The PDK used here is ASAP7 with modified .lib files: the timing, capacitance and power values were changed, while the .lef, .gds and wire RC files are unchanged. All results below are for the modified .lib, and differ from what the original PDK gives.

File: config.mk
export PLATFORM = asap7
export DESIGN_NAME = softmax_row_norm
export DESIGN_NICKNAME = d
export VERILOG_FILES = /design/src/rtl/softmax_row_norm.sv
export SDC_FILE = /design/constraint.sdc
export NUM_CORES = 1
export LEC_CHECK = 0
export ABC_AREA = 1
export BUFFER_PORTS_ARGS = -buffer_cell BUFx2_ASAP7_75t_R
export CELL_PAD_IN_SITES_DETAIL_PLACEMENT = 1
export CELL_PAD_IN_SITES_GLOBAL_PLACEMENT = 2
export CORE_MARGIN = 1.2
export CORE_UTILIZATION = 41
export CORNER = TC
export CTS_BUF_LIST = BUFx8_ASAP7_75t_R
export CTS_CLUSTER_SIZE = 16
export DETAILED_ROUTE_END_ITERATION = 7
export GPL_TIMING_DRIVEN = 0
export HOLD_SLACK_MARGIN = 5.0
export PLACE_DENSITY_LB_ADDON = 0.1
export SYNTH_ARGS = -nofsm -noshare
export SYNTH_HDL_FRONTEND = slang
export SYNTH_SLANG_ARGS = --single-unit
export TC_NLDM_LIB_FILES = /design/modified/asap7sc7p5t_AO_RVT_TT_nldm_211120.lib /design/modified/asap7sc7p5t_INVBUF_RVT_TT_nldm_220122.lib /design/modified/asap7sc7p5t_OA_RVT_TT_nldm_211120.lib /design/modified/asap7sc7p5t_SIMPLE_RVT_TT_nldm_211120.lib /design/modified/asap7sc7p5t_SEQ_RVT_TT_nldm_220123.lib
File: constraint.sdc
# times in ps, capacitances in fF
create_clock -name I_CLK -period 480 [get_ports I_CLK]
set_input_delay 96 -clock I_CLK [delete_from_list [all_inputs] [get_ports I_CLK]]
set_output_delay 96 -clock I_CLK [all_outputs]
set_load 2 [all_outputs]
File: src/rtl/softmax_row_norm.sv
// softmax_row_norm: buffers one row of Q2.13 exponents, sums them, then streams element/sum quotients from an external divider
// Optional macro SOFTMAX_NORM_DIV_REG_EN registers the divider operands (two-stage pipeline, two-edge first-output latency)
module softmax_row_norm #(
  parameter int D_W     = 16,
  parameter int ROW_LEN = 16
) (
  input  logic           I_CLK,
  input  logic           I_RST_N,
  input  logic           I_VALID,
  output logic           O_READY,
  input  logic [D_W-1:0] I_DATA,
  output logic [D_W-1:0] O_DIVIDEND,
  output logic [D_W-1:0] O_DIVISOR,
  input  logic [D_W-1:0] I_QUOTIENT,
  output logic           O_VALID,
  input  logic           I_READY,
  output logic [D_W-1:0] O_DATA,
  output logic           O_LAST,
  output logic           O_SAT
);
  localparam int CW = $clog2(ROW_LEN);
  localparam int AW = D_W - 1 + CW;
  localparam logic [D_W-1:0] MAXP = {1'b0, {(D_W-1){1'b1}}};
  localparam logic S_LOAD = 1'b0;
  localparam logic S_NORM = 1'b1;
  logic           r_state, w_state_nxt;
  logic [D_W-1:0] r_buf [ROW_LEN];
  logic [CW-1:0]  r_cnt;
  logic [CW:0]    r_idx;
  logic [AW-1:0]  r_acc, w_acc_nxt;
  logic [D_W-1:0] w_elem, w_div;
  logic           w_accept, w_row_done, w_out_done, w_drv, w_cap, w_issue, w_last_cap;
  assign w_elem     = I_DATA[D_W-1] ? '0 : I_DATA;
  assign w_acc_nxt  = r_acc + AW'(w_elem);
  assign w_div      = (r_acc > AW'(MAXP)) ? MAXP : r_acc[D_W-1:0];
  assign w_accept   = (r_state == S_LOAD) & I_VALID;
  assign w_row_done = w_accept & (r_cnt == CW'(ROW_LEN - 1));
  assign w_out_done = O_VALID & I_READY & O_LAST;
  assign w_drv      = (r_state == S_NORM) & !r_idx[CW];
`ifdef SOFTMAX_NORM_DIV_REG_EN
  logic           r_opv, r_op_last;
  logic [D_W-1:0] r_dvd, r_dvs;
  assign w_cap      = r_opv & (!O_VALID | I_READY);
  assign w_issue    = w_drv & (!r_opv | w_cap);
  assign w_last_cap = r_op_last;
  // Operand stage: launches the next element and drains empty once the row has been issued
  always_ff @(posedge I_CLK or negedge I_RST_N)
    if (!I_RST_N) begin
      r_dvd     <= '0;
      r_dvs     <= '0;
      r_opv     <= 1'b0;
      r_op_last <= 1'b0;
    end else if (w_issue) begin
      r_dvd     <= r_buf[r_idx[CW-1:0]];
      r_dvs     <= w_div;
      r_opv     <= 1'b1;
      r_op_last <= r_idx[CW-1:0] == CW'(ROW_LEN - 1);
    end else if (w_cap) begin
      r_dvd <= '0;
      r_dvs <= '0;
      r_opv <= 1'b0;
    end
`else
  assign w_cap      = w_drv & (!O_VALID | I_READY);
  assign w_issue    = w_cap;
  assign w_last_cap = r_idx[CW-1:0] == CW'(ROW_LEN - 1);
`endif
  // State register
  always_ff @(posedge I_CLK or negedge I_RST_N)
    if (!I_RST_N) r_state <= S_LOAD;
    else          r_state <= w_state_nxt;
  // Next state: load a full row, then stay in normalise until the last beat is taken
  always_comb
    w_state_nxt = (r_state == S_LOAD) ? (w_row_done ? S_NORM : S_LOAD) : (w_out_done ? S_LOAD : S_NORM);
  // Handshake flag and divider operand drive
  always_comb begin
    O_READY = r_state == S_LOAD;
`ifdef SOFTMAX_NORM_DIV_REG_EN
    O_DIVIDEND = r_dvd;
    O_DIVISOR  = r_dvs;
`else
    O_DIVIDEND = w_drv ? r_buf[r_idx[CW-1:0]] : '0;
    O_DIVISOR  = w_drv ? w_div : '0;
`endif
  end
  // Row buffer holds clamped elements; contents after reset are irrelevant
  always_ff @(posedge I_CLK)
    if (w_accept) r_buf[r_cnt] <= w_elem;
  // Accumulation, issue index, saturation flag and the output register
  always_ff @(posedge I_CLK or negedge I_RST_N)
    if (!I_RST_N) begin
      r_cnt   <= '0;
      r_acc   <= '0;
      r_idx   <= '0;
      O_SAT   <= 1'b0;
      O_VALID <= 1'b0;
      O_DATA  <= '0;
      O_LAST  <= 1'b0;
    end else begin
      if (w_accept) begin
        r_cnt <= r_cnt + 1'b1;
        r_acc <= w_acc_nxt;
      end
      if (w_out_done) r_acc <= '0;
      if (w_row_done) O_SAT <= w_acc_nxt > AW'(MAXP);
      else if (w_accept && r_cnt == '0) O_SAT <= 1'b0;
      if (w_out_done) r_idx <= '0;
      else if (w_issue) r_idx <= r_idx + 1'b1;
      if (w_cap) begin
        O_DATA  <= (O_DIVISOR == '0) ? '0 : I_QUOTIENT;
        O_VALID <= 1'b1;
        O_LAST  <= w_last_cap;
      end else if (I_READY) O_VALID <= 1'b0;
    end
endmodule

File: asap7_excerpts/config.mk
# Excerpt of asap7/config.mk
# A value set with ?= is a default, which the design's own settings replace.
export DONT_USE_CELLS          = *x1p*_ASAP7* *xp*_ASAP7*
export DONT_USE_CELLS          += SDF* ICG*
export IO_PLACER_H             ?= M4
export IO_PLACER_V             ?= M5
export MIN_ROUTING_LAYER       ?= M2
export MIN_CLK_ROUTING_LAYER   ?= M4
export MAX_ROUTING_LAYER       ?= M7
File: asap7_excerpts/tech.lef
# Excerpt of asap7/lef/asap7_tech_1x_201209.lef
LAYER M2
  TYPE ROUTING ;
  DIRECTION HORIZONTAL ;
  WIDTH 0.018 ;
  PITCH 0.045 0.036 ;
END M2
LAYER M3
  TYPE ROUTING ;
  DIRECTION VERTICAL ;
  PITCH 0.036 ;
  WIDTH 0.018 ;
END M3
LAYER M4
  TYPE ROUTING ;
  DIRECTION HORIZONTAL ;
  PITCH 0.048 ;
  WIDTH 0.024 ;
END M4
LAYER M5
  TYPE ROUTING ;
  DIRECTION VERTICAL ;
  PITCH 0.048 ;
  WIDTH 0.024 ;
END M5
LAYER M6
  TYPE ROUTING ;
  DIRECTION HORIZONTAL ;
  PITCH 0.064 ;
  WIDTH 0.032 ;
END M6
LAYER M7
  TYPE ROUTING ;
  DIRECTION VERTICAL ;
  PITCH 0.064 ;
  WIDTH 0.032 ;
  TYPE ROUTING ;
  DIRECTION VERTICAL ;
END M7
# Excerpt of asap7/lef/asap7sc7p5t_28_R_1x_220121a.lef
SITE asap7sc7p5t
  CLASS CORE ;
  SIZE 0.054 BY 0.270 ;
END asap7sc7p5t
File: asap7_excerpts/setRC.tcl
# Excerpt of asap7/setRC.tcl
# kohm/um and fF/um, for estimates until the routed wires are extracted.
set_layer_rc -layer M2 -resistance 4.62311E-02 -capacitance 1.84542E-01
set_layer_rc -layer M3 -resistance 3.63251E-02 -capacitance 1.53955E-01
set_layer_rc -layer M4 -resistance 2.03083E-02 -capacitance 1.89434E-01
set_layer_rc -layer M5 -resistance 1.93005E-02 -capacitance 1.71593E-01
set_layer_rc -layer M6 -resistance 1.18619E-02 -capacitance 1.76146E-01
set_layer_rc -layer M7 -resistance 1.25311E-02 -capacitance 1.47030E-01
set_wire_rc -signal -resistance 3.23151E-02 -capacitance 1.73323E-01
set_wire_rc -clock -resistance 5.13971E-02 -capacitance 1.44549E-01
File: asap7_excerpts/modified/cells.lib
/* modified .lib: these are not the original PDK's values */
/* An excerpt, not the whole library; the values are the modified ones that the flow read. Cells:
   for some kinds of gate, the type with the most instances after synthesis of the first run. It
   also covers part of the worst setup path after synthesis of the first run. Some of that path's
   arcs have their delay table, with only the index points near the path's slews and loads. Further
   tables are examples, with their first few index points only. All files have the units and
   conditions of the first. Everything else is left out. */
/* /design/modified/asap7sc7p5t_AO_RVT_TT_nldm_211120.lib (modified) */
library (asap7sc7p5t_AO_RVT_TT_nldm_211120) {
  delay_model : table_lookup;
  capacitive_load_unit (1,ff);
  leakage_power_unit : "1pW";
  time_unit : "1ps";
  voltage_unit : "1V";
  nom_voltage : 0.7;
  lu_table_template (delay_template_7x7_x1) {
    variable_1 : input_net_transition;
    variable_2 : total_output_net_capacitance;
  }
  power_lut_template (power_template_7x7_x1) {
    variable_1 : input_transition_time;
    variable_2 : total_output_net_capacitance;
  }
  cell (AO21x1_ASAP7_75t_R) {
    area : 0.08748;
    leakage_power () {
      value : 226.893;
    }
    pin (Y) {
      direction : output;
      function : "(A1 * A2) + (B)";
      max_capacitance : 46.08;
      internal_power () {
        related_pin : "B";
        when : "(!A1 * !A2)";
        rise_power (power_template_7x7_x1) {
          index_1 ("5, 10, 20");
          index_2 ("0.72, 1.44, 2.88");
          values ( \
            "0.160704, 0.16715, 0.172428", \
            "0.15409, 0.160172, 0.165643", \
            "0.147609, 0.152735, 0.159639" \
          );
        }
      }
    }
    pin (A1) {
      direction : input;
      capacitance : 0.422579;
    }
    pin (A2) {
      direction : input;
      capacitance : 0.433215;
    }
    pin (B) {
      direction : input;
      capacitance : 0.43376;
    }
  }
  cell (AOI21x1_ASAP7_75t_R) {
    area : 0.11664;
    pin (Y) {
      direction : output;
      function : "(!A1 * !B) + (!A2 * !B)";
      max_capacitance : 23.04;
      timing () {
        related_pin : "A1";
        timing_sense : negative_unate;
        timing_type : combinational;
        cell_fall (delay_template_7x7_x1) {
          index_1 ("20, 40, 80");
          index_2 ("0.36, 0.72");
          values ( \
            "12.3024, 13.9063", \
            "15.7643, 17.9936", \
            "20.2947, 23.2625" \
          );
        }
      }
    }
    pin (A1) {
      direction : input;
      capacitance : 0.845515;
    }
    pin (A2) {
      direction : input;
      capacitance : 0.7321;
    }
    pin (B) {
      direction : input;
      capacitance : 0.862121;
    }
  }
}
/* /design/modified/asap7sc7p5t_INVBUF_RVT_TT_nldm_220122.lib (modified) */
library (asap7sc7p5t_INVBUF_RVT_TT_nldm_211120) {
  lu_table_template (delay_template_7x7_x1) {
    variable_1 : input_net_transition;
    variable_2 : total_output_net_capacitance;
  }
  cell (BUFx2_ASAP7_75t_R) {
    area : 0.0729;
    leakage_power () {
      value : 278.309;
    }
    pin (Y) {
      direction : output;
      function : "A";
      max_capacitance : 92.16;
      timing () {
        related_pin : "A";
        timing_sense : positive_unate;
        timing_type : combinational;
        cell_rise (delay_template_7x7_x1) {
          index_1 ("40, 80");
          index_2 ("5.76, 11.52");
          values ( \
            "44.9187, 58.899", \
            "53.9841, 68.0396" \
          );
        }
      }
    }
    pin (A) {
      direction : input;
      capacitance : 0.518251;
    }
  }
  cell (INVx1_ASAP7_75t_R) {
    area : 0.04374;
    leakage_power () {
      value : 70.5991;
    }
    pin (Y) {
      direction : output;
      function : "!A";
      max_capacitance : 46.08;
      timing () {
        related_pin : "A";
        timing_sense : negative_unate;
        timing_type : combinational;
        cell_rise (delay_template_7x7_x1) {
          index_1 ("10, 20, 40, 80");
          index_2 ("1.44, 2.88, 5.76");
          values ( \
            "10.6866, 15.9279, 26.439", \
            "14.0471, 19.4714, 29.8609", \
            "19.0427, 25.9772, 36.7649", \
            "25.8734, 35.6414, 49.974" \
          );
        }
      }
    }
    pin (A) {
      direction : input;
      capacitance : 0.681921;
    }
  }
}
/* /design/modified/asap7sc7p5t_OA_RVT_TT_nldm_211120.lib (modified) */
library (asap7sc7p5t_OA_RVT_TT_nldm_211120) {
  lu_table_template (delay_template_7x7_x1) {
    variable_1 : input_net_transition;
    variable_2 : total_output_net_capacitance;
  }
  cell (OA21x2_ASAP7_75t_R) {
    area : 0.10206;
    leakage_power () {
      value : 309.41;
    }
    pin (Y) {
      direction : output;
      function : "(A1 * B) + (A2 * B)";
      max_capacitance : 92.16;
      timing () {
        related_pin : "A1";
        timing_sense : positive_unate;
        timing_type : combinational;
        cell_fall (delay_template_7x7_x1) {
          index_1 ("10, 20");
          index_2 ("1.44, 2.88, 5.76");
          values ( \
            "24.1121, 27.4499, 32.9646", \
            "26.5348, 29.8686, 35.3867" \
          );
        }
      }
      timing () {
        related_pin : "A2";
        timing_sense : positive_unate;
        timing_type : combinational;
        cell_fall (delay_template_7x7_x1) {
          index_1 ("5, 10");
          index_2 ("1.44, 2.88");
          values ( \
            "22.7996, 26.1148", \
            "24.1083, 27.4342" \
          );
        }
      }
    }
    pin (A1) {
      direction : input;
      capacitance : 0.538043;
    }
    pin (A2) {
      direction : input;
      capacitance : 0.567344;
    }
    pin (B) {
      direction : input;
      capacitance : 0.555474;
    }
  }
}
/* /design/modified/asap7sc7p5t_SIMPLE_RVT_TT_nldm_211120.lib (modified) */
library (asap7sc7p5t_SIMPLE_RVT_TT_nldm_211120) {
  lu_table_template (delay_template_7x7_x1) {
    variable_1 : input_net_transition;
    variable_2 : total_output_net_capacitance;
  }
  power_lut_template (power_template_7x7_x1) {
    variable_1 : input_transition_time;
    variable_2 : total_output_net_capacitance;
  }
  cell (AND3x1_ASAP7_75t_R) {
    area : 0.08748;
    leakage_power () {
      value : 204.543;
    }
    pin (Y) {
      direction : output;
      function : "(A * B * C)";
      max_capacitance : 46.08;
      timing () {
        related_pin : "A";
        timing_sense : positive_unate;
        timing_type : combinational;
        cell_rise (delay_template_7x7_x1) {
          index_1 ("5, 10, 20");
          index_2 ("0.72, 1.44, 2.88");
          values ( \
            "26.0648, 30.5659, 38.2635", \
            "27.6068, 32.1642, 39.7734", \
            "31.0175, 35.4438, 43.128" \
          );
        }
      }
    }
    pin (A) {
      direction : input;
      capacitance : 0.648731;
    }
    pin (B) {
      direction : input;
      capacitance : 0.608317;
    }
    pin (C) {
      direction : input;
      capacitance : 0.607519;
    }
  }
  cell (NAND2x1_ASAP7_75t_R) {
    area : 0.08748;
    leakage_power () {
      value : 125.905;
    }
    pin (Y) {
      direction : output;
      function : "(!A) + (!B)";
      max_capacitance : 46.08;
      timing () {
        related_pin : "A";
        timing_sense : negative_unate;
        timing_type : combinational;
        cell_rise (delay_template_7x7_x1) {
          index_1 ("5, 10, 20");
          index_2 ("0.72, 1.44, 2.88");
          values ( \
            "12.0374, 15.4759, 22.1824", \
            "14.0273, 17.5786, 24.2628", \
            "18.2708, 21.7552, 28.5222" \
          );
        }
      }
    }
    pin (A) {
      direction : input;
      capacitance : 0.742637;
    }
    pin (B) {
      direction : input;
      capacitance : 0.742748;
    }
  }
  cell (NOR2x1_ASAP7_75t_R) {
    area : 0.08748;
    leakage_power () {
      value : 141.969;
    }
    pin (Y) {
      direction : output;
      function : "(!A * !B)";
      max_capacitance : 46.08;
      timing () {
        related_pin : "A";
        timing_sense : negative_unate;
        timing_type : combinational;
        cell_rise (delay_template_7x7_x1) {
          index_1 ("5, 10");
          index_2 ("0.72, 1.44, 2.88");
          values ( \
            "6.55228, 8.53302, 12.4351", \
            "7.6138, 9.61018, 13.5326" \
          );
        }
      }
      internal_power () {
        related_pin : "B";
        rise_power (power_template_7x7_x1) {
          index_1 ("5, 10");
          index_2 ("0.72, 1.44");
          values ( \
            "0.246327, 0.251155", \
            "0.238518, 0.245946" \
          );
        }
      }
    }
    pin (A) {
      direction : input;
      capacitance : 1.1015;
    }
    pin (B) {
      direction : input;
      capacitance : 1.1189;
    }
  }
  cell (OR3x1_ASAP7_75t_R) {
    area : 0.08748;
    leakage_power () {
      value : 156.083;
    }
    pin (Y) {
      direction : output;
      function : "(A) + (B) + (C)";
      max_capacitance : 46.08;
      timing () {
        related_pin : "A";
        timing_sense : positive_unate;
        timing_type : combinational;
        cell_rise (delay_template_7x7_x1) {
          index_1 ("5, 10");
          index_2 ("0.72, 1.44, 2.88");
          values ( \
            "9.57938, 11.7828, 15.9701", \
            "10.7859, 12.9851, 17.1791" \
          );
        }
      }
    }
    pin (A) {
      direction : input;
      capacitance : 0.632915;
    }
    pin (B) {
      direction : input;
      capacitance : 0.591776;
    }
    pin (C) {
      direction : input;
      capacitance : 0.592082;
    }
  }
  cell (TIEHIx1_ASAP7_75t_R) {
    area : 0.04374;
    leakage_power () {
      value : 1.10481;
    }
    pin (H) {
      direction : output;
      function : "1";
    }
  }
  cell (XOR2x2_ASAP7_75t_R) {
    area : 0.16038;
    leakage_power () {
      value : 311.084;
    }
    pin (Y) {
      direction : output;
      function : "(A * !B) + (!A * B)";
      max_capacitance : 92.16;
      timing () {
        related_pin : "A";
        timing_sense : positive_unate;
        timing_type : combinational;
        when : "!B";
        cell_rise (delay_template_7x7_x1) {
          index_1 ("5, 10");
          index_2 ("1.44, 2.88");
          values ( \
            "20.3816, 23.8383", \
            "21.449, 24.9032" \
          );
        }
      }
    }
    pin (A) {
      direction : input;
      capacitance : 0.810337;
    }
    pin (B) {
      direction : input;
      capacitance : 0.855387;
    }
  }
}
/* /design/modified/asap7sc7p5t_SEQ_RVT_TT_nldm_220123.lib (modified) */
library (asap7sc7p5t_SEQ_RVT_TT_nldm_220123) {
  lu_table_template (delay_template_7x7) {
    variable_1 : input_net_transition;
    variable_2 : total_output_net_capacitance;
  }
  power_lut_template (passive_power_template_7x1) {
    variable_1 : input_transition_time;
  }
  cell (DFFASRHQNx1_ASAP7_75t_R) {
    area : 0.37908;
    pin (QN) {
      direction : output;
      function : "IQN";
      max_capacitance : 46.08;
      timing () {
        related_pin : "CLK";
        timing_sense : non_unate;
        timing_type : rising_edge;
        cell_fall (delay_template_7x7) {
          index_1 ("5, 10");
          index_2 ("0.72, 1.44");
          values ( \
            "58.0711, 64.5276", \
            "59.9709, 66.4423" \
          );
        }
      }
    }
    pin (CLK) {
      direction : input;
      capacitance : 0.527705;
    }
    pin (D) {
      direction : input;
      capacitance : 0.640314;
    }
    pin (RESETN) {
      direction : input;
      capacitance : 0.843361;
    }
    pin (SETN) {
      direction : input;
      capacitance : 1.23057;
    }
    ff (IQN,IQNN) {
      clear : "!SETN";
      clocked_on : "CLK";
      next_state : "!D";
      preset : "!RESETN";
    }
  }
  cell (DFFHQNx1_ASAP7_75t_R) {
    area : 0.2916;
    leakage_power () {
      value : 264.198;
    }
    pin (QN) {
      direction : output;
      function : "IQN";
      max_capacitance : 46.08;
    }
    pin (CLK) {
      direction : input;
      capacitance : 0.541199;
      internal_power () {
        when : "(!D * !QN)";
        fall_power (passive_power_template_7x1) {
          index_1 ("5, 10, 20");
          values ( \
            "0.568099, 0.564701, 0.558861" \
          );
        }
      }
    }
    pin (D) {
      direction : input;
      capacitance : 0.637057;
    }
    ff (IQN,IQNN) {
      clocked_on : "CLK";
      next_state : "!D";
    }
  }
}
# results with the modified .lib
# After elaboration in Yosys (flattened, before gate mapping)
# Memory sizes are Yosys's and may differ from the RTL's.
# Index checks and enable logic that the tools add are counted.
# classes
n_addsub	3
mul	0
div	0
order_cmp	2
n_eq_ne	2
shifts	0
n_mux	18
bitwise_logic	8
n_reduce_logical	9
# op_table
cell	count
$mux 16	4
$gt 19x15->1 const B	2
$mux 19	2
$add 19x15->19	1
$logic_not 16->1	1
$mux 15	1
$mux 5	2
$mux 1	9
$eq 4x4->1 const B	2
$reduce_bool 2->1	4
$and 1x1->1	6
$add 5x1->5 const B	1
$add 4x1->4 const B	1
$logic_not 4->1	1
$logic_not 1->1	2
$logic_and 1x1->1	1
$not 1->1	1
$or 1x1->1	1
# totals
reg_bits	48
latch_bits	0
ramBits	240
mem_bits_ro	0
input_bits	36
out_inout_bits	52
wordCells	51
mem_count	1
# mem_list
memory	words	word_bits	read_ports	rd_clocked_by_memory_dff	wr	line_no	source
r_buf	16	15	1	0	1	27	logic [D_W-1:0] r_buf [ROW_LEN];

# Depth between registers and ports, before layout
# Gate-level depths: netlist of the first run.
# logic_depth
depth_word	5
mapped_depth	16
depth_no_buf	16

# Least setup slack after synthesis of the first run
# Ideal clock, no wire load.
# synth_path
kind	register to output
startpoint	register r_idx[0]
endpoint	output O_DIVIDEND[3]
arrival_time_ps	291.7
required_time_ps	384.0
path_slack_ps	92.3
stages_incl_launch_ff	8
path_buffers	3
cell_sequence	DFFASRHQNx1 > BUFx2 > INVx1 > BUFx2 > BUFx2 > AOI21x1 > OA21x2 > OA21x2
# synth_between
elab_chain_len	2
# synth_lines
item	line_no	source
start: declaration	29	logic [CW:0] r_idx;
start signal: assignment	108	else if (w_issue) r_idx <= r_idx + 1'b1;
$mem_v2 16x15	--	
$mux 16	82	O_DIVIDEND = w_drv ? r_buf[r_idx[CW-1:0]] : '0;
end: declaration	12	output logic [D_W-1:0] O_DIVIDEND,
# No other way between the ends.

# Worst setup path in the final report of the first run
# layout_path
startpoint	register r_idx[0]
endpoint	output O_DIVIDEND[13]
# The elaborated chain is that of the path after synthesis.

# The excerpt's cells in the synthesized netlist of the first run
# synth_cell_usage
cell	count	total_area_um2
BUFx2	360	26.244
NOR2x1	321	28.081
AO21x1	315	27.556
DFFHQNx1	240	69.984
INVx1	215	9.404
AOI21x1	94	10.964
OA21x2	65	6.634
NAND2x1	50	4.374
DFFASRHQNx1	48	18.196
XOR2x2	26	4.170
OR3x1	13	1.137
AND3x1	10	0.875
TIEHIx1	1	0.044
other types (24)	166	21.855
total	1924	229.518

# Worst setup path after synthesis of the first run, arc by arc
# Ideal clock, no wire load.
# synth_path_start
kind	register to output
launch_clk_at_ps	0.0
# synth_arcs
cell	pins	edge_in_out	input_slew_ps	load_cap_fF	arc_delay_ps
DFFASRHQNx1	CLK->QN	rise->fall	0.0	0.52	54.4
BUFx2	A->Y	fall->fall	21.5	5.31	38.4
INVx1	A->Y	fall->rise	27.0	5.38	30.9
BUFx2	A->Y	rise->rise	47.0	7.62	51.0
BUFx2	A->Y	rise->rise	45.4	7.54	50.5
AOI21x1	A1->Y	rise->fall	44.9	0.54	17.5
OA21x2	A1->Y	fall->fall	18.9	0.57	24.3
OA21x2	A2->Y	fall->fall	8.1	2.00	24.9
# synth_path_end
arrival_time_ps	291.7
required_time_ps	384.0
path_slack_ps	92.3

# results with the modified .lib
==> results of run 1 <==
-- cells by family after synthesis --
logic type             Yosys count  share of synthesized area (%)
buffers and inverters          588                           16.1
other                            2                         0.0381
AND/OR/NAND/NOR                430                           17.2
flip-flops                     288                           38.4
XOR/XNOR                        29                           2.04
AO/OA/AOI/OAI                  587                           26.2
-- routing by layer --
metal / GRT usage (%) / routed length [um] / vias up
M7: 0 / 0 / -
M6: 0 / 0 / 0
M4: 2.96 / 490 / 96
M1: - / - / 6272
M3: 25.1 / 3360 / 726
M5: 1.77 / 109 / 0
M2: 28.2 / 2840 / 9486
-- critical path, stage by stage (launching register included) --
cell and delay, ps:
DFFASRHQNx1 68, BUFx6f 36, BUFx6f 37, AO21x1 28
AOI21x1 18, AOI21x1 12, OA211x2 35, OR3x1 25
AOI21x1 17, BUFx2 35
-- synthesized netlist by cell type, drive strengths merged, types with 2 or more instances --
cell type | n | area share [%]
OR3 | 13 | 0.50
OA211 | 18 | 0.91
OAI21 | 40 | 2.0
AO22 | 8 | 0.46
NOR3 | 9 | 0.63
AND3 | 10 | 0.38
AOI21 | 94 | 4.8
OAI22 | 2 | 0.13
NOR2 | 338 | 13
AOI221 | 4 | 0.36
AND2 | 2 | 0.076
DFFHQN | 240 | 30
OR4 | 3 | 0.13
BUF | 369 | 12
XOR2 | 28 | 2.0
INV | 219 | 4.2
DFFASRHQN | 48 | 7.9
NAND2 | 53 | 2.1
AO221 | 39 | 2.5
OA21 | 65 | 2.9
AO21 | 315 | 12
-- power groups by stage --
stage          logic (mW)  clock network (mW)  registers [mW]
2_1_floorplan        1.52                   0            1.57
3_3_place_gp         1.64                   0            1.60
3_5_place_dp         1.66                   0            1.60
4_1_cts              1.67               0.633            1.58
5_1_grt              1.75               0.661            1.60
6_report             1.67               0.630            1.57
-- registers in the layout, indices dropped and copies added (netlist names) --
| name | flops |
|---|---|
| O_SAT | 1 |
| r_state | 1 |
| r_idx | 5 |
| O_LAST | 1 |
| O_DATA | 16 |
| O_VALID | 1 |
| r_cnt | 4 |
| r_buf | 240 |
| r_acc | 19 |
-- path summary, 6_finish.rpt --
path	cells after the start	slack [ps]	endpoint
worst max register to register	8	74	O_DATA[13]
min in group I_CLK	3	15	O_DATA[11]
worst min register to register	1	68	r_acc[15]
worst max-delay path	9	-42	O_DIVIDEND[13]
worst min-delay path	2	12	r_acc[18]
max in group asynchronous	4	340	O_DATA[1]
-- per-stage QoR --
step	hold WS [ps]	util, %	power [mW]	cell area (um2)	setup WS [ps]
floorplan	64.0	-	3.09	232	92.3
global placement	67.6	43.8	3.24	243	-8.95
detailed placement	67.8	43.9	3.26	243	-8.56
CTS	6.43	45.9	3.88	254	-47.0
global route	5.10	46.1	4.01	256	-58.0
finish	12.3	46.1	3.87	256	-42.3
-- final cells by class --
type	count	area (um2)
fillers	3802	299
multi-input cells	1047	104
flip-flops and latches	288	88.2
plain buffers	369	29.1
inverters	219	9.77
repair buffers	92	7.95
clock buffers	43	7.52
well taps	174	5.07
tie cells	50	2.19
clock inverters	30	1.53
-- placed cells by master, fill, tap and decap left out, drive strengths merged, types with 48 or more instances in the layout --
master	n
DFFASRHQN	48
INV	249
NAND2	53
TIEHI	48
AO21	315
OA21	65
NOR2	339
DFFHQN	240
AOI21	94
BUF	504
-- what timing repair did --
action,4_1_cts,5_1_grt
resized for setup,64,36
pin swaps,0,8
setup buffers,3,1
hold buffers,1,0
gates cloned,0,2
setup endpoints to repair,15,15
endpoints found under the hold margin,10,0
==> results.md, run 1 <==
* Iter 0 DRT Violations at 319
* Synthesized area at 230 um2
* Hold Crit Class: primary input to async pin
* Routed vias/inst at 7.17
* Syn Area/Cell at 0.119 um2
* CP Data Arrival Time at 426 ps
* WL/cell at 2.94 um
* CTS tree: done
* Max-Cap Viols at 0
* Ys flop type: DFFHQNx1
* Logic pwr share at 43.1%
* Rows at 87
* RSZ-0062 raised after global routing: true
* Starting Density at 41.4%
* P_leak at 360 nW
* Int Pwr at 2.69 mW
* Die height at 26.1 um
* Placed cells at 2232
* Final Worst Setup Slack at -42.3 ps
* Failing checks: negative setup slack
* Worst-Margin Slew at 110 ps
* FF+latch count, synth at 288
* Layout area overhead at 11.5%
* TritonCTS Buffers at 42
* Distinct cells, synth at 37
* Pins Over Slew Limit at 0
* I/O pins at 88
* WS Path Type: register to output port
* Register share of total power at 40.7%
* Total core area at 554 um2
* Total GRT Usage at 12.0%
* Reg2reg start: r_state
* Register area share after synthesis at 38.4%
* Max Root-Sink Buffers at 3
* Clock-pin slew on the worst setup and hold paths at 19 ps
* PwrDens at 15100 mW/mm2
* Detailed placer's ending HPWL at 4910 um
* Diodes inserted at 0
* Critical Path Start Type: register
* Residual DRC at 0
* Final ANT Viol Nets at 0
* Async SR Flop Fraction at 16.7%
* Clk pwr share at 16.3%
* Skew final at 6.77 ps
* Crit-path max FO at 10
* Vias in the first global route at 15345
* Final TNS setup at -557 ps
* Clock sink total at 288
* Critical Path Sink Type: output port
* Outcome: finished, violations left
* I/O Buffers at 84
* Total grt overflow at 0
* Sw Pwr at 1.18 mW
* Drt pass-1 iters at 4
* First-pass GRT wire length at 9700 um
* Layout Cells excl Fill at 2312
* Nets at 2145
* Share of cells above drive strength 1 at 30.7%
* Post-Synthesis Cells at 1924
* Pin count of the biggest net entering global routing at 22
* Achievable frequency at 1.91 GHz
* Routed wire length at 6800 um
* Crit path launch: r_idx[0]
* Full die area at 679 um2
* Vias at 16580
* H-tree depth at 2
* Final setup vio count at 15
* GP Congestion at 0.615
* Worst vdd ir at 0.00321 V
* Final hold vios at 0
* Clk root buf: BUFx8
* Final period utilization at 109%
* Worst-Skew Late Latency at 107 ps
* Final Critical Period at 522 ps
* Die Wd at 26.1 um
* Switching portion of total power at 30.5%
* Slew HR at 65.7%
* Crit path required time at 384 ps
* Synth Warn # at 1
Note: power is estimated with default switching activity, not from simulation.
==> inputs of run 2 (changes only) <==
--- a/config.mk
+++ b/config.mk
@@ -17,7 +17,7 @@
 export DETAILED_ROUTE_END_ITERATION = 7
 export GPL_TIMING_DRIVEN = 0
 export HOLD_SLACK_MARGIN = 5.0
-export PLACE_DENSITY_LB_ADDON = 0.1
+export PLACE_DENSITY = 0.86
 export SYNTH_ARGS = -nofsm -noshare
 export SYNTH_HDL_FRONTEND = slang
 export SYNTH_SLANG_ARGS = --single-unit
# results with the modified .lib
==> results.md, run 2 (same netlist as run 1, synthesis figures left out) <==
* WL/cell at 2.82 um (-4.0%)
* Clock-pin slew on the worst setup and hold paths at 18 ps (about the same)
* Pin count of the biggest net entering global routing at 49 (+120%)
* Critical Path Sink Type: output port
* Reg2reg setup slack at 106 ps (+31 ps)
* Pwr Total at 3.87 mW (about the same)
* CP max stage delay at 67 ps (about the same)
* Worst-Skew Late Latency at 106 ps (about the same)
* Total core area at 554 um2 (unchanged)
* Diodes inserted at 0 (unchanged)
* Residual DRC at 0 (unchanged)
* Cell area after layout at 255 um2 (-0.26%)
* CTS tree: done
* Most common cell after layout, fill and taps aside: BUFx2
* Total GRT Usage at 11.5% (-0.52 points)
* Crit path required time at 384 ps (about the same)
* Final period utilization at 109% (+0.69 points)
* Crit-path max FO at 10 (unchanged)
* Reg2reg start: r_state
* First-pass GRT wire length at 9360 um (-3.4%)
* Outcome: finished, violations left
* RSZ-0062 raised after global routing: true
* Share of cells above drive strength 1 at 30.6% (-0.087 points)
* Crit path launch: r_idx[0]
* GP Congestion at 0.602 (-2.1%)
* Final Critical Period at 526 ps (+3.32 ps)
* Clock sink total at 288 (unchanged)
* WS Path Type: register to output port
* Final ANT Viol Nets at 0 (unchanged)
* Iter 0 DRT Violations at 310 (-2.8%)
* Die Wd at 26.1 um (unchanged)
* Max FFs per register at 240 (unchanged)
* Clk root buf: BUFx8
* Biggest regs: r_buf (240), r_acc (19), O_DATA (16)
* Routed wire length at 6510 um (-4.3%)
* Post-DP Area at 243 um2 (-0.26%)
* Final TNS setup at -603 ps (-46.6 ps)
* Failing checks: negative setup slack
* Worst r2r path cells at 8 (unchanged)
* Fin Hold WS at 10.8 ps (-1.55 ps)
* Achievable frequency at 1.90 GHz (-0.63%)
* Vias in the first global route at 15617 (+1.8%)
* P_leak at 357 nW (-0.74%)
* Slew HR at 66.7% (+0.98 points)
* Fin util at 46.0% (-0.12 points)
* Final setup vio count at 15 (unchanged)
* Biggest register: r_buf
* Starting Density at 41.4% (unchanged)
* I/O pins at 88 (unchanged)
* CP cell instances: BUFx6f > BUFx3 > AO21x1 > AOI21x1 > AO221x1 > OA21x2 > OA21x2 > BUFx6f
* TritonCTS Buffers at 42 (unchanged)
* R2R Path End: O_DATA[7]
* Drt pass-1 iters at 4 (unchanged)
* Pins Over Slew Limit at 0 (unchanged)
* Vias at 16786 (+1.2%)
* Rows at 87 (unchanged)
* PwrDens at 15200 mW/mm2 (+0.17%)
* Most frequent cells in the layout: 407 x BUFx2, 319 x NOR2x1, 315 x AO21x1
* Final Worst Setup Slack at -45.6 ps (-3.32 ps)
* Skew final at 6.21 ps (-0.563 ps)
* I/O Buffers at 84 (unchanged)
* Max-Cap Viols at 0 (unchanged)
* Full die area at 679 um2 (unchanged)
* Hold Crit Class: primary input to async pin
* Placed cells at 2230 (-0.090%)
* Fillers at 3761 (-1.1%)
* Worst vdd ir at 0.00290 V (-9.9%)
* Nets at 2143 (-0.093%)
* Total grt overflow at 0 (unchanged)
* Layout Cells excl Fill at 2305 (-0.30%)
* Slowest cell on crit path: DFFASRHQNx1
* Layout area overhead at 11.2%
* Critical Path Start Type: register
* Die height at 26.1 um (unchanged)
* Detailed placer's ending HPWL at 4770 um (-2.8%)
* Final hold vios at 0 (unchanged)
* Worst-Margin Slew at 107 ps (-3.15 ps)
* H-tree depth at 2 (unchanged)
* Max Root-Sink Buffers at 3 (unchanged)
* Routed vias/inst at 7.28 (+1.5%)
* Place WS at -12.5 ps (-3.98 ps)
* CP Data Arrival Time at 430 ps (+3 ps)
==> run 2: cell type report <==
type                       instances  area [um2]  area share [%]
timing repair buffer              91        7.74            3.03
clock buffer                      43        7.52            2.95
inverter                         219        9.80            3.84
multi-input combinational       1046         104            40.9
clock inverter                    25        1.27           0.497
tie                               50        2.19           0.857
buffer                           369        29.0            11.4
tap                              174        5.07            1.99
sequential                       288        88.2            34.6
==> run 2: how the worst max path moves through the flow <==
stage | to | slack [ps] | depth (start not counted)
final | O_DIVIDEND[11] | -46 | 8
after floorplan | O_DIVIDEND[3] | 92 | 7
after global placement | O_DIVIDEND[1] | -14 | 9
after detailed placement | O_DIVIDEND[1] | -13 | 9
after global routing | O_DIVIDEND[11] | -57 | 8
after CTS | O_DIVIDEND[1] | -51 | 9
==> run 2: what timing repair did <==
| action | 4_1_cts | 5_1_grt |
|---|---|---|
| gates cloned | 0 | 1 |
| pin swaps | 0 | 0 |
| setup buffers | 2 | 1 |
| resized for setup | 68 | 27 |
| endpoints found under the setup margin | 15 | 15 |
| hold buffers | 0 | 1 |
| hold endpoints to repair | 0 | 8 |
==> run 2: report_power, final <==
group / total (mW) / switching, mW / internal (mW)
registers: 1.58 / 0.275 / 1.30
clock network: 0.617 / 0.294 / 0.322
logic: 1.67 / 0.609 / 1.07
==> run 2: routing by layer <==
| metal | track usage, % | up-vias | part of all wire (%) | wire length (um) |
|---|---|---|---|---|
| M4 | 3.05 | 158 | 9.1 | 589 |
| M1 | - | 6263 | - | - |
| M3 | 23.9 | 853 | 49 | 3200 |
| M6 | 0 | 0 | 0 | 0 |
| M5 | 2.53 | 0 | 3.0 | 193 |
| M2 | 26.1 | 9512 | 39 | 2530 |
| M7 | 0 | - | 0 | 0 |
==> run 2: critical path, delay by kind of cell (launching register included) <==
family          cells  cell delay, ps
compound gates      5             142
flops               1              67
buf+inv             3             101
==> inputs of run 3 (changes only) <==
--- a/config.mk
+++ b/config.mk
@@ -18,6 +18,7 @@
 export GPL_TIMING_DRIVEN = 0
 export HOLD_SLACK_MARGIN = 5.0
 export PLACE_DENSITY = 0.86
+export SKIP_CTS_REPAIR_TIMING = 1
 export SYNTH_ARGS = -nofsm -noshare
 export SYNTH_HDL_FRONTEND = slang
 export SYNTH_SLANG_ARGS = --single-unit
# results with the modified .lib
==> results.md, run 3 (same netlist as run 1, synthesis figures left out) <==
* Routed wire length at 6510 um (about the same)
* Vias in the first global route at 15611 (-0.038%)
* H-tree depth at 2 (unchanged)
* Share of cells above drive strength 1 at 30.6% (unchanged)
* Layout area overhead at 10.9%
* Total grt overflow at 0 (unchanged)
* WL/cell at 2.82 um (about the same)
* Biggest regs: r_buf (240), r_acc (19), O_DATA (16)
* Drt pass-1 iters at 4 (unchanged)
* Iter 0 DRT Violations at 278 (-10%)
* Clock sink total at 288 (unchanged)
* Final period utilization at 110% (+0.66 points)
* Pin count of the biggest net entering global routing at 49 (unchanged)
* Crit path required time at 384 ps (about the same)
* Final hold vios at 0 (unchanged)
* Die Wd at 26.1 um (unchanged)
* Skew final at 6.11 ps (-0.0959 ps)
* Critical Path Start Type: register
* Nets at 2143 (unchanged)
* Slew HR at 66.1% (-0.56 points)
* Total core area at 554 um2 (unchanged)
* Residual DRC at 0 (unchanged)
* Total GRT Usage at 11.4% (-0.012 points)
* Pwr Total at 3.87 mW (about the same)
* Reg2reg setup slack at 105 ps (about the same)
* Die height at 26.1 um (unchanged)
* PwrDens at 15200 mW/mm2 (+0.24%)
* Vias at 16717 (-0.41%)
* First-pass GRT wire length at 9350 um (-0.14%)
* Full die area at 679 um2 (unchanged)
* Routed vias/inst at 7.25 (-0.41%)
* Max-Cap Viols at 0 (unchanged)
* Final setup vio count at 15 (unchanged)
* Diodes inserted at 0 (unchanged)
* CTS tree: done
* Critical Path Sink Type: output port
* Outcome: finished, violations left
* I/O Buffers at 84 (unchanged)
* Rows at 87 (unchanged)
* Achievable frequency at 1.89 GHz (-0.60%)
* Clk root buf: BUFx8
* Worst-Margin Slew at 108 ps (+1.79 ps)
* Biggest register: r_buf
* Final ANT Viol Nets at 0 (unchanged)
* WS Path Type: register to output port
* Place WS at -12.5 ps (unchanged)
* Final Critical Period at 529 ps (+3.15 ps)
* Worst-Skew Late Latency at 106 ps (about the same)
* Clock-pin slew on the worst setup and hold paths at 18 ps (about the same)
* Crit-path max FO at 10 (unchanged)
* Starting Density at 41.4% (unchanged)
* I/O pins at 88 (unchanged)
* RSZ-0062 raised after global routing: true
* Detailed placer's ending HPWL at 4770 um (unchanged)
* Max Root-Sink Buffers at 3 (unchanged)
* TritonCTS Buffers at 42 (unchanged)
* Most common cell after layout, fill and taps aside: BUFx2
* P_leak at 352 nW (-1.4%)
* CP Data Arrival Time at 433 ps (+3 ps)
* Max FFs per register at 240 (unchanged)
* GP Congestion at 0.602 (unchanged)
* Final Worst Setup Slack at -48.7 ps (-3.15 ps)
* Failing checks: negative setup slack
* Hold Crit Class: primary input to async pin
* Most frequent cells in the layout: 418 x BUFx2, 319 x NOR2x1, 315 x AO21x1
* Worst vdd ir at 0.00290 V (about the same)
* Pins Over Slew Limit at 0 (unchanged)
[run 3: cell count changes in the layout (fill, tap and decap cells not counted)]
cell,previous run,this run
BUFx12f,3,2
BUFx2,407,418
BUFx3,19,12
BUFx4f,8,11
BUFx6f,21,15
INVx3,3,4
INVx4,3,2
INVx5,0,1
INVx6,1,0
[run 3: critical path, cell delays in order, from the launching register on]
cell	delay (ps)
DFFASRHQNx1	67
BUFx6f	35
BUFx4f	39
AO21x1	33
AOI21x1	16
AOI21x1	12
OA211x2	38
OR3x1	26
AOI21x1	17
BUFx2	35
[run 3: where the power goes]
part	total, mW	switching, mW	internal, mW
clock	0.618	0.295	0.322
sequential	1.58	0.275	1.30
combinational	1.67	0.608	1.07
total	3.87	1.18	2.69
[run 3: layout make-up]
class                   count  area, um2
multi-input cells        1046        104
clock buffers              43       7.52
plain buffers             369       28.8
well taps                 174       5.07
fillers                  3761        300
clock inverters            25       1.27
repair buffers             91       7.35
inverters                 219       9.77
flip-flops and latches    288       88.2
tie cells                  50       2.19
[run 3: through the flow]
| step | cells | area (um2) | setup TNS, ps | util [%] | hold WS [ps] |
|---|---|---|---|---|---|
| floorplan | 1972 | 232 | 0 | - | 64.0 |
| global placement | 2230 | 243 | -55.1 | 43.8 | 66.5 |
| detailed placement | 2230 | 243 | -42.0 | 43.8 | 66.9 |
| CTS | 2298 | 252 | -1726 | 45.4 | 9.40 |
| global route | 2305 | 255 | -848 | 45.9 | 6.65 |
| finish | 2305 | 255 | -654 | 45.9 | 10.7 |
[run 3: worst paths after layout]
kind                       cells past startpoint            end     startpoint
min reg2reg                                    1      r_acc[15]      r_acc[15]
max                                            9  O_DIVIDEND[1]       r_idx[0]
max in group asynchronous                      4       r_cnt[2]        I_RST_N
min in group I_CLK                             3      O_DATA[1]  I_QUOTIENT[1]
max reg2reg                                    8      O_DATA[7]        r_state
min                                            2       r_acc[2]        I_RST_N
[run 3: routing by layer]
layer	up-vias	wire (um)	global-route usage (%)
M1	6263	-	-
M2	9431	2510	25.9
M3	856	3190	23.9
M4	165	611	3.24
M5	2	192	2.56
M6	0	3	0
M7	-	0	0
